==> src/rtl/fetch_redirect_unit_if.sv <==
// fetch_redirect_unit_if: single-outstanding instruction-memory request/response bus.
interface fetch_redirect_unit_if;
  logic imemReq;
  logic [31:0] imemAddr;
  logic imemGnt;
  logic imemRdValid;
  logic [31:0] imemRdData;
  modport master(output imemReq, imemAddr, input imemGnt, imemRdValid, imemRdData);
  modport slave(input imemReq, imemAddr, output imemGnt, imemRdValid, imemRdData);
endinterface

==> src/rtl/fetch_redirect_unit.sv <==
// fetch_redirect_unit: fetch PC, imem requests, wrong-path squash and decode delivery.
// Optional branch/squash counters are built when FETCH_STATS_EN is defined.
module fetch_redirect_unit #(
  parameter logic [31:0] RESET_PC = 32'h0000_0000,
  parameter logic [31:0] PC_STEP = 32'd4,
  parameter int STAT_W = 16
) (
  input logic clk,
  input logic rst_n,
  input logic isBranchTaken,
  input logic [31:0] branchPC,
  input logic stall,
  fetch_redirect_unit_if.master imem,
  output logic instValid,
  output logic [31:0] inst,
  output logic [31:0] instPC,
  output logic flush
`ifdef FETCH_STATS_EN
  ,
  output logic [STAT_W-1:0] branchCount,
  output logic [STAT_W-1:0] squashCount
`endif
);
  typedef enum logic [2:0] {IDLE, REQ, WAIT, DROP, HOLD} fsmState;
  fsmState state, stateNext;
  logic [31:0] pc, pcNext, redirPC, redirPCNext, instNext, instPCNext;
  logic redirPending, redirPendingNext, instValidNext, squash;
  assign imem.imemReq = state == REQ;
  assign imem.imemAddr = pc;
  always_ff @(posedge clk or negedge rst_n)
    if (!rst_n) begin
      state <= IDLE;
      pc <= RESET_PC;
      redirPC <= '0;
      redirPending <= 1'b0;
      instValid <= 1'b0;
      inst <= '0;
      instPC <= '0;
      flush <= 1'b0;
    end else begin
      state <= stateNext;
      pc <= pcNext;
      redirPC <= redirPCNext;
      redirPending <= redirPendingNext;
      instValid <= instValidNext;
      inst <= instNext;
      instPC <= instPCNext;
      flush <= isBranchTaken;
    end
  // A redirect arriving while a response is in flight diverts to DROP so that response is discarded.
  always_comb begin
    stateNext = state;
    pcNext = pc;
    redirPCNext = redirPC;
    redirPendingNext = redirPending;
    instValidNext = 1'b0;
    instNext = inst;
    instPCNext = instPC;
    squash = 1'b0;
    case (state)
      IDLE: stateNext = REQ;
      REQ:
        if (imem.imemGnt) begin
          stateNext = (isBranchTaken || redirPending) ? DROP : WAIT;
          redirPCNext = isBranchTaken ? branchPC : redirPC;
        end else if (isBranchTaken) begin
          redirPCNext = branchPC;
          redirPendingNext = 1'b1;
        end
      WAIT:
        if (imem.imemRdValid && isBranchTaken) begin
          squash = 1'b1;
          pcNext = branchPC;
          stateNext = REQ;
        end else if (imem.imemRdValid) begin
          instValidNext = 1'b1;
          instNext = imem.imemRdData;
          instPCNext = pc;
          pcNext = pc + PC_STEP;
          stateNext = stall ? HOLD : REQ;
        end else if (isBranchTaken) begin
          redirPCNext = branchPC;
          stateNext = DROP;
        end
      DROP: begin
        redirPCNext = isBranchTaken ? branchPC : redirPC;
        if (imem.imemRdValid) begin
          squash = 1'b1;
          pcNext = isBranchTaken ? branchPC : redirPC;
          redirPendingNext = 1'b0;
          stateNext = REQ;
        end
      end
      HOLD: begin
        instValidNext = stall && !isBranchTaken;
        pcNext = isBranchTaken ? branchPC : pc;
        stateNext = (stall && !isBranchTaken) ? HOLD : REQ;
      end
      default: stateNext = IDLE;
    endcase
  end
`ifdef FETCH_STATS_EN
  always_ff @(posedge clk or negedge rst_n)
    if (!rst_n) begin
      branchCount <= '0;
      squashCount <= '0;
    end else begin
      if (isBranchTaken && !(&branchCount)) branchCount <= branchCount + 1'b1;
      if (squash && !(&squashCount)) squashCount <= squashCount + 1'b1;
    end
`else
  logic [STAT_W-1:0] unusedSquash;
  assign unusedSquash = {STAT_W{squash}};
`endif
endmodule

==> src/flat_wrapper.sv <==
// flat-port wrapper written by rule: the top's interface ports become plain ports
module fetch_redirect_unit_flat 
#(
  parameter logic [31:0] RESET_PC = 32'h0000_0000,
  parameter logic [31:0] PC_STEP = 32'd4,
  parameter int STAT_W = 16
)
  (clk, rst_n, isBranchTaken, branchPC, stall, instValid, inst, instPC, flush, imem_imemReq, imem_imemAddr, imem_imemGnt, imem_imemRdValid, imem_imemRdData);
  fetch_redirect_unit_if imem_i ();
  input logic clk;
  input logic rst_n;
  input logic isBranchTaken;
  input logic [31:0] branchPC;
  input logic stall;
  output logic instValid;
  output logic [31:0] inst;
  output logic [31:0] instPC;
  output logic flush;
  output wire logic [$bits(imem_i.imemReq)-1:0] imem_imemReq;
  output wire logic [$bits(imem_i.imemAddr)-1:0] imem_imemAddr;
  input wire logic [$bits(imem_i.imemGnt)-1:0] imem_imemGnt;
  input wire logic [$bits(imem_i.imemRdValid)-1:0] imem_imemRdValid;
  input wire logic [$bits(imem_i.imemRdData)-1:0] imem_imemRdData;
  assign imem_imemReq = imem_i.imemReq;
  assign imem_imemAddr = imem_i.imemAddr;
  assign imem_i.imemGnt = imem_imemGnt;
  assign imem_i.imemRdValid = imem_imemRdValid;
  assign imem_i.imemRdData = imem_imemRdData;
  fetch_redirect_unit #(.RESET_PC(RESET_PC), .PC_STEP(PC_STEP), .STAT_W(STAT_W)) u_core (.clk(clk), .rst_n(rst_n), .isBranchTaken(isBranchTaken), .branchPC(branchPC), .stall(stall), .imem(imem_i), .instValid(instValid), .inst(inst), .instPC(instPC), .flush(flush));
endmodule
==> config.mk <==
export PLATFORM = ihp-sg13g2
export DESIGN_NAME = fetch_redirect_unit_flat
export DESIGN_NICKNAME = d
export VERILOG_FILES = /design/src/rtl/fetch_redirect_unit_if.sv /design/src/rtl/fetch_redirect_unit.sv /design/src/flat_wrapper.sv
export SDC_FILE = /design/constraint.sdc
export NUM_CORES = 1
export LEC_CHECK = 0
export ABC_AREA = 1
export BUFFER_PORTS_ARGS = -buffer_cell sg13g2_buf_2
export CAP_MARGIN = 0
export CORE_ASPECT_RATIO = 0.5
export CORE_MARGIN = 18
export CORE_UTILIZATION = 50
export CTS_CLUSTER_DIAMETER = 80
export DETAILED_ROUTE_END_ITERATION = 6
export PLACE_DENSITY = 0.87
export SLEW_MARGIN = 20
export SYNTH_ARGS = -nofsm -noshare
export SYNTH_HDL_FRONTEND = slang
export SYNTH_SLANG_ARGS = --single-unit
export TNS_END_PERCENT = 50
==> constraint.sdc <==
create_clock -name clk -period 5.7 [get_ports clk]
set_input_delay 0.57 -clock clk [delete_from_list [all_inputs] [get_ports clk]]
set_output_delay 0.57 -clock clk [all_outputs]
set_load 0.005 [all_outputs]
Yosys cells after proc, flatten, opt, wreduce, memory -nomap -nowiden
Cells that the tools add are included.
- logic and storage cells: 62
- bits in registers: 134
- muxes and demuxes: 25
- bitwise gates (word level): 1
- $add $sub $neg: 1
- eq/ne operators: 13
- reductions and logical operators: 14
- operators with widths (kind ; number):
    $mux 32 ; 7
    $pmux 32 s3 ; 1
    $pmux 32 s2 ; 1
    $add 32x3->32 const B ; 1
    $mux 3 ; 7
    $pmux 3 s5 ; 1
    $ne 2x2->1 const B ; 6
    $reduce_and 3->1 ; 3
    $reduce_and 4->1 ; 2
    $eq 3x2->1 const B ; 2
    $mux 1 ; 6
    $ne 4x3->1 const B ; 1
    $pmux 1 s2 ; 2
    $reduce_bool 2->1 ; 2
    $eq 3x1->1 const B ; 1
    $eq 3x3->1 const B ; 1
    $logic_not 3->1 ; 1
    $ne 3x2->1 const B ; 1
    $reduce_bool 3->1 ; 1
    $logic_and 1x1->1 ; 2
    $ne 2x1->1 const B ; 1
    $reduce_or 2->1 ; 1
    $logic_not 1->1 ; 1
    $logic_or 1x1->1 ; 1
    $not 1->1 ; 1

Logic depth before layout (Yosys ltp)
Gate-level depths: netlist of the first run.
- depth in word-level cells: 4
- gate-level depth with buffers: 16
- mapped depth without buffers: 16

Worst setup path after synthesis of the first run
OpenSTA, ideal clock, no wires.
- path kind: register to register
- start: register u_core.pc[3], in the netlist u_core.imem.imemAddr[3]
- end: register u_core.pc[31], in the netlist u_core.imem.imemAddr[31]
- clock period less this slack: 2.231 ns
- arrival: 2.109 ns
- buffers on the path: 0
- required time: 5.578 ns
- cell stages (with the launch flop): 17
- slack: 3.469 ns
- cells stage by stage: dfrbpq_1 nand2_2 nor3_2 nand4_1 nor3_2 nand4_1 nor3_2 nand4_1 nor3_2 nand3_1 nor3_2 nand3_1 nor3_2 nand2_2 nand2_1 nand3_1 a21oi_2
- word-level cells in the longest chain between the ends: 4
- RTL lines (element ; RTL line ; source):
    from (decl) ; fetch_redirect_unit.sv:26 ; logic [31:0] pc, pcNext, redirPC, redirPCNext, instNext, instPCNext;
    from (signal assigned) ; fetch_redirect_unit.sv:42 ; pc <= pcNext;
    $add 32x3->32 ; fetch_redirect_unit.sv:79 ; pcNext = pc + PC_STEP;
    $mux 32 ; fetch_redirect_unit.sv:75 ; end else if (imem.imemRdValid) begin
    $mux 32 ; fetch_redirect_unit.sv:71 ; if (imem.imemRdValid && isBranchTaken) begin
    $pmux 32 s3 ; fetch_redirect_unit.sv:60 ; case (state)
No other way between the ends. The select of a mux whose other input is x is not followed.
A chain may end at the register's enable or synchronous reset.

Worst setup path after layout of the first run
- start: register u_core.pc[3], in the netlist u_core.imem.imemAddr[3]
- end: register u_core.pc[30], in the netlist u_core.imem.imemAddr[30]
The elaborated chain is that of the path after synthesis.

==> summary.md, run 1 <==
| Metric | Value |
|---|---|
| Hold slack | `0.2873 ns` |
| Post-synth cell types | `24` |
| Max-fanout violation count | `1` |
| # diodes | `0` |
| First-pass GRT wire length | `39950 um` |
| Cts hold-fix bufs | `0` |
| Initial Utilization | `between 50% and 60%` |
| Post-CTS Setup Bufs | `0` |
| Full die area | `between 0.03 and 0.04 mm2` |
| Failing checks | `max-fanout violations` |
| Cell-internal power | `a little over 3 mW` |
| Clock-pin slew on the worst setup and hold paths | `roughly 0.02 ns` |
| CP bufs+invs | `1` |
| FF+latch area | `between 0.006 and 0.007 mm2` |
| Slowest cell on crit path | `nand4_1` |
| Worst slack at placement | `roughly 2.9 ns` |
| NetSw | `between 1 and 1.5 mW` |
| Synth top area share | `around 57%` |
| Relative slew slack | `85.10%` |
| Status | `finished with violations` |
| GR Util All Layers | `around a tenth` |
| Warnings from Yosys | `1` |
| Crit path capture type | `flop` |
| Lkg Pwr | `619.3 nW` |
| Layout Cells excl Fill | `around 940` |
| Placer Congestion | `just under 0.5` |
| Critical Path Source Type | `flop` |
| Nets@finish | `1005` |
| Htree depth | `5` |
| Worst Path Arrival | `approximately 3.2 ns` |
| Combinational family with the most area after synthesis | `compound AO/OA/AOI/OAI gates` |
| Comb pwr share | `23.5%` |
| Core Box Area | `0.02271 mm2` |
| Pins Over Slew Limit | `0` |
| Root Buffer | `buf_8` |
| Simple-Gate Fraction of Synth Area | `12.13%` |
| Compound-Gate Fraction of Synth Area | `between 15 and 20%` |
| Initial antenna violation count | `0` |
| Reg power frac | `~48%` |
| CTS buffer count | `49` |
| RSZ-0062 raised after global routing | `no` |
| Largest net degree at the start of global routing | `17` |
| Fillers | `between 1000 and 1500` |
| Via/cell ratio | `roughly 6.4` |
| Vias | `5963` |
| Synth top cells by count | `dfrbpq_1, nand2_1, o21ai_1` |
| Placed cell area | `0.01329 mm2` |
| Fin. Hold Viols | `0` |
| Switching Share | `between 20% and 30%` |
| Mux contribution to synthesized area | `~5.3%` |
| XOR/XNOR Fraction of Synth Area | `less than 1%` |
| Height of the die | `143.5 um` |
| Mean area per synthesized cell | `around 17 um2` |
| GR Overflow Total | `0` |
| Antenna-violating nets left | `0` |
| Total negative setup slack | `0 ns` |
| Core Util, Final | `~65%` |
| Seq/Total Area, Yosys | `between 50% and 60%` |
| CTS Buffer Depth | `3` |
| CP Data Required Time | `a little under 6 ns` |
| Post-Layout Inst Area | `~0.015 mm2` |
| Area growth syn-to-layout | `28.44%` |
| Post-synth top flop | `dfrbpq_1` |
| CP top delay family | `simple AND/OR/NAND/NOR gates` |
| IO Count | `169` |
| # DRC | `0` |
| Min cycle time layout | `between 2 and 3 ns` |
| Drt wl/cell | `around 28 um` |
| WS Path Type | `flop to flop` |
| DRT Pass-1 Iters | `5` |
| Number of global-route vias before repair | `5904` |
| Gates resized, CTS repair | `0` |
| Total power | `4.145 mW` |
| Layout cell share with drive strength beyond 1 | `24.81%` |
| Tapcells | `0` |
| Crit-path cells | `nand2_2, nor3_2, nand4_1, nor3_2, nand4_1, nor3_2, nand4_1, nor3_2, nand3_1, nor3_2, nand3_1, nor3_2, inv_1, nand2_1, nand3_1, a22oi_1` |
| DRT iter0 DRCs | `between 400 and 500` |
| Hold Path Class | `flop to flop` |
| Placed Cells | `approximately 880` |
| Area leader, netlist | `dfrbpq_1` |
| CTS sink cnt | `around 130` |
| TritonCTS clock tree | `built` |
| Syn Nets | `around 750` |
| Worst Max-Slew Pin Slew | `about 0.37 ns` |
| Pwr Density | `roughly 280 mW/mm2` |
| Delay of the slowest critical-path stage | `0.32 ns` |
| Cell area after synthesis | `0.01155 mm2` |
| Final setup skew | `approximately 0.011 ns` |
| Crit-path max FO | `4` |
| Cell count after synthesis | `683` |
| Top post-synthesis cells by area | `dfrbpq_1, o21ai_1, nand2_1` |
| Period utilisation layout | `roughly half` |
| Count leader, synth | `dfrbpq_1` |
| FMAX | `approximately 0.34 GHz` |
| Worst VDD drop | `~0.0042 V` |
| Most used cell, CP | `nor3_2` |
| IO Port Bufs | `~170` |
| Die width | `roughly 250 um` |
| Max-cap viol count | `0` |
| Worst skew pair latency | `roughly 0.37 ns` |
| Final WL | `25890 um` |
| Floorplan row count | `28` |
| Clk network pwr share | `~28%` |
| Worst setup margin | `between 2 and 3 ns` |
| #FFs+latches synth | `about 130` |
| Multi-input combinational cell area | `around 0.0042 mm2` |
| Detail Placement HPWL | `between 15000 and 20000 um` |
| Final Setup Violations | `0` |
[kinds of logic after synthesis]
group,count (synthesis)
AO/OA/AOI/OAI,204
AND/OR/NAND/NOR,175
flip-flops,134
buffers and inverters,130
multiplexers,34
XOR/XNOR,6
[final timing paths]
path | slack [ns] | start | endpoint | depth (start not counted)
setup reg to reg | 2.76 | u_core.imem.imemAddr[3]$_DFFE_PN0P_ | u_core.imem.imemAddr[30]$_DFFE_PN0P_ | 16
hold reg to reg | 0.29 | u_core.instPC[8]$_DFFE_PN0P_ | u_core.instPC[8]$_DFFE_PN0P_ | 2
max in group asynchronous | 4.27 | rst_n | u_core.redirPC[12]$_DFFE_PN0P_ | 5
min in group asynchronous | 0.41 | rst_n | u_core.instPC[26]$_DFFE_PN0P_ | 1
hold / removal | 0.29 | u_core.instPC[8]$_DFFE_PN0P_ | u_core.instPC[8]$_DFFE_PN0P_ | 2
setup / recovery | 2.76 | u_core.imem.imemAddr[3]$_DFFE_PN0P_ | u_core.imem.imemAddr[30]$_DFFE_PN0P_ | 16
[placed cells by master, fill, tap and decap left out, drive strengths merged]
master,n
nor2,23
a221oi,20
buf,290
o21ai,113
nand3,19
a21o,8
xnor2,6
nor3,8
mux2,34
nand4,4
and2,1
a21oi,21
dfrbpq,134
inv,96
nand2,116
nand2b,3
a22oi,42
nand3b,1
[per-layer routing]
| metal | GRT usage, % | vias to the layer above | wire length, um | share of wire, % |
|---|---|---|---|---|
| Metal5 | 0 | - | 0 | 0 |
| Metal1 | - | 2947 | - | - |
| Metal2 | 26.02 | 2774 | 14270 | 55 |
| Metal3 | 13.50 | 242 | 10220 | 39 |
| Metal4 | 0 | 0 | 1403 | 5.4 |
[sequential cells by signal, summed over array words and instances (netlist names)]
| signal | flops |
|---|---|
| u_core.instValid | 1 |
| u_core.redirPC | 32 |
| u_core.flush | 1 |
| u_core.inst | 32 |
| u_core.instPC | 32 |
| u_core.state | 3 |
| u_core.imem.imemAddr | 32 |
| u_core.redirPending | 1 |
[final cells by class]
cell class / count / share of cell area, %
flip-flops and latches: 134 / 44.26
multi-input cells: 419 / 28.15
repair buffers: 241 / 13.85
clock buffers: 49 / 10.14
inverters: 90 / 3.377
clock inverters: 6 / 0.2202
[worst min-delay path: stages (launching register included)]
cell	delay [ns]
dfrbpq_1	0.17
nand2_1	0.04
o21ai_1	0.04
[power groups by stage]
stage / Sequential (mW) / Clock, mW / Combinational (mW)
global route: 2.02 / 1.24 / 1.08
global placement: 1.98 / 0 / 0.929
detailed placement: 2.00 / 0 / 0.962
floorplan: 1.98 / 0 / 0.522
CTS: 1.99 / 1.19 / 0.977
finish: 1.99 / 1.18 / 0.974
(Power assumes the default switching activity.)
==> inputs of run 2 (changes only) <==
Settings changed: CORE_UTILIZATION 50 to 49, PLACE_DENSITY 0.87 to 0.88.
Clock period 5.7 ns to 2.4 ns, I/O delays scaled along.
==> run 2 against run 1 <==
Compared with the run above: setup slack got worse by 2.7 ns; die area up 1.6%; highest routed layer is now Metal5; clock power up 140%; register-to-register slack got worse by 2.7 ns; global-route usage up 0.38 points; utilization increased by 0.56 points; non-clock buffer count grew 33; the run still ends with max-fanout violations unresolved.
==> summary.md, run 2 (synthesis gave the netlist of run 1 again) <==
| Metric | Value |
|---|---|
| Min cycle time layout | `2.364 ns (-0.5712 ns)` |
| Relative slew slack | `85.97% (+0.88 points)` |
| Period utilisation layout | `98.50% (+47 points)` |
| Worst skew pair latency | `0.36 ns (about the same)` |
| Worst Max-Slew Pin Slew | `0.3517 ns (-0.02196 ns)` |
| Placer Congestion | `0.5438 (+11%)` |
| CTS sink cnt | `134 (unchanged)` |
| Antenna-violating nets left | `0 (unchanged)` |
| Height of the die | `144.5 um (+0.76%)` |
| # diodes | `0 (unchanged)` |
| TritonCTS clock tree | `built` |
| Worst Path Arrival | `2.60 ns (-0.55 ns)` |
| Cts hold-fix bufs | `0 (unchanged)` |
| Htree depth | `5 (unchanged)` |
| Worst VDD drop | `0.01738 V (+320%)` |
| Tapcells | `0 (unchanged)` |
| Layout cell share with drive strength beyond 1 | `25.00% (+0.19 points)` |
| Status | `finished with violations` |
| GR Overflow Total | `0 (unchanged)` |
| Hold slack | `0.04881 ns (-0.2385 ns)` |
| Die width | `253.1 um (+0.87%)` |
| Lkg Pwr | `617.7 nW (-0.26%)` |
| Max-fanout violation count | `1 (unchanged)` |
| Total power | `9.925 mW (+140%)` |
| Final setup skew | `0.005508 ns (-0.005030 ns)` |
| Pwr Density | `657.6 mW/mm2 (+140%)` |
| Largest net degree at the start of global routing | `17 (unchanged)` |
| Most frequent cells in the layout | `buf_2, dfrbpq_1, o21ai_1` |
| Core Util, Final | `65.87% (+0.56 points)` |
| Final Setup Violations | `0 (unchanged)` |
| Fin. Hold Viols | `0 (unchanged)` |
| Crit path capture type | `flop` |
| Root Buffer | `buf_8` |
| Pins Over Slew Limit | `0 (unchanged)` |
| CTS buffer count | `49 (unchanged)` |
| Crit-path max FO | `3 (-1)` |
| Failing checks | `max-fanout violations` |
| RSZ-0062 raised after global routing | `yes` |
| Full die area | `0.03658 mm2 (+1.6%)` |
| Via/cell ratio | `6.450 (+1.6%)` |
| Core Box Area | `0.02291 mm2 (+0.89%)` |
| FMAX | `0.4230 GHz (+24%)` |
| DRT Pass-1 Iters | `5 (unchanged)` |
| CTS Buffer Depth | `3 (unchanged)` |
| GR Util All Layers | `9.868% (+0.38 points)` |
| DRT iter0 DRCs | `732 (+50%)` |
| Hold Path Class | `primary input to flop` |
| Critical Path Source Type | `flop` |
| IO Port Bufs | `168 (unchanged)` |
| Total negative setup slack | `0 ns (unchanged)` |
| # DRC | `0 (unchanged)` |
| Nets@finish | `1038 (+3.3%)` |
| Initial antenna violation count | `0 (unchanged)` |
| Vias | `6269 (+5.1%)` |
| Commonest non-fill, non-tap cell in the layout | `buf_2` |
| Floorplan row count | `28 (unchanged)` |
| Final WL | `27640 um (+6.8%)` |
| First-pass GRT wire length | `42750 um (+7.0%)` |
| Detail Placement HPWL | `20410 um (+3.5%)` |
| Area growth syn-to-layout | `30.70%` |
| IO Count | `169 (unchanged)` |
| Max-cap viol count | `0 (unchanged)` |
| WS Path Type | `flop to flop` |
| Number of global-route vias before repair | `6043 (+2.4%)` |
| CP Data Required Time | `2.64 ns (-3.28 ns)` |
| Clock-pin slew on the worst setup and hold paths | `0.02 ns (about the same)` |
| Initial Utilization | `50.40% (-0.45 points)` |
| Drt wl/cell | `28.44 um (+3.2%)` |
[run 2: cell types whose count changed in the layout (fill, tap and decap cells not counted)]
cell	change
buf_1	+27
buf_2	+6
dfrbpq_1	-2
dfrbpq_2	+2
nand2_1	-2
nand2_2	+2
[run 2: worst max-delay path, stage by stage, from the launching register on]
cell and delay (ns):
dfrbpq_2 0.19, nand2_2 0.07, nor3_2 0.13, nand4_1 0.16
nor3_2 0.12, nand4_1 0.13, buf_2 0.12, nor3_2 0.11
nand4_1 0.12, buf_2 0.12, nor3_2 0.10, nand3_1 0.16
nor3_2 0.12, nand3_1 0.14, nor3_2 0.15, nand2_2 0.09
nand2_2 0.04, nand3_1 0.09, a21oi_2 0.08
[run 2: final cells by class]
type	instances	area [um2]
flip-flops and latches	134	6568
inverters	90	500.8
fillers	1044	7820
clock inverters	6	32.66
multi-input cells	419	4182
repair buffers	274	2304
clock buffers	49	1504
[run 2: stage by stage]
| stage | worst slack, ns | instance area (um2) | cells |
|---|---|---|---|
| floorplan | 0.1692 | 11550 | 683 |
| global placement | 0.1397 | 13380 | 895 |
| detailed placement | -0.02673 | 13380 | 895 |
| CTS | -0.05959 | 15100 | 973 |
| global route | -0.1229 | 15090 | 972 |
| finish | 0.03609 | 15090 | 972 |
[run 2: metal layers]
layer	routed length (um)	track usage (%)
Metal2	14800	26.98
Metal5	10	0
Metal3	10570	13.40
Metal4	2257	0.7733
[run 2: power by group]
| group | internal (mW) | switching (mW) |
|---|---|---|
| clock network | 1.98 | 0.826 |
| registers | 4.40 | 0.337 |
| logic | 1.03 | 1.36 |
[run 2: path summary, 6_finish.rpt]
kind	slack, ns	endpoint	cells after the start	from
min	0.05	u_core.state[2]$_DFFE_PN0P_	2	stall
min in group asynchronous	0.13	u_core.instPC[27]$_DFFE_PN0P_	1	rst_n
max	0.04	u_core.imem.imemAddr[31]$_DFFE_PN0P_	18	u_core.imem.imemAddr[2]$_DFFE_PN0P_
max reg2reg	0.04	u_core.imem.imemAddr[31]$_DFFE_PN0P_	18	u_core.imem.imemAddr[2]$_DFFE_PN0P_
max in group asynchronous	1.51	u_core.inst[17]$_DFFE_PN0P_	4	rst_n
min reg2reg	0.29	u_core.instPC[12]$_DFFE_PN0P_	2	u_core.instPC[12]$_DFFE_PN0P_
[run 2: timing repair]
action | CTS | global route
gates resized for setup | 3 | 1
setup buffers | 23 | 3
setup endpoints to repair | 4 | 11
pin swaps | 12 | 11
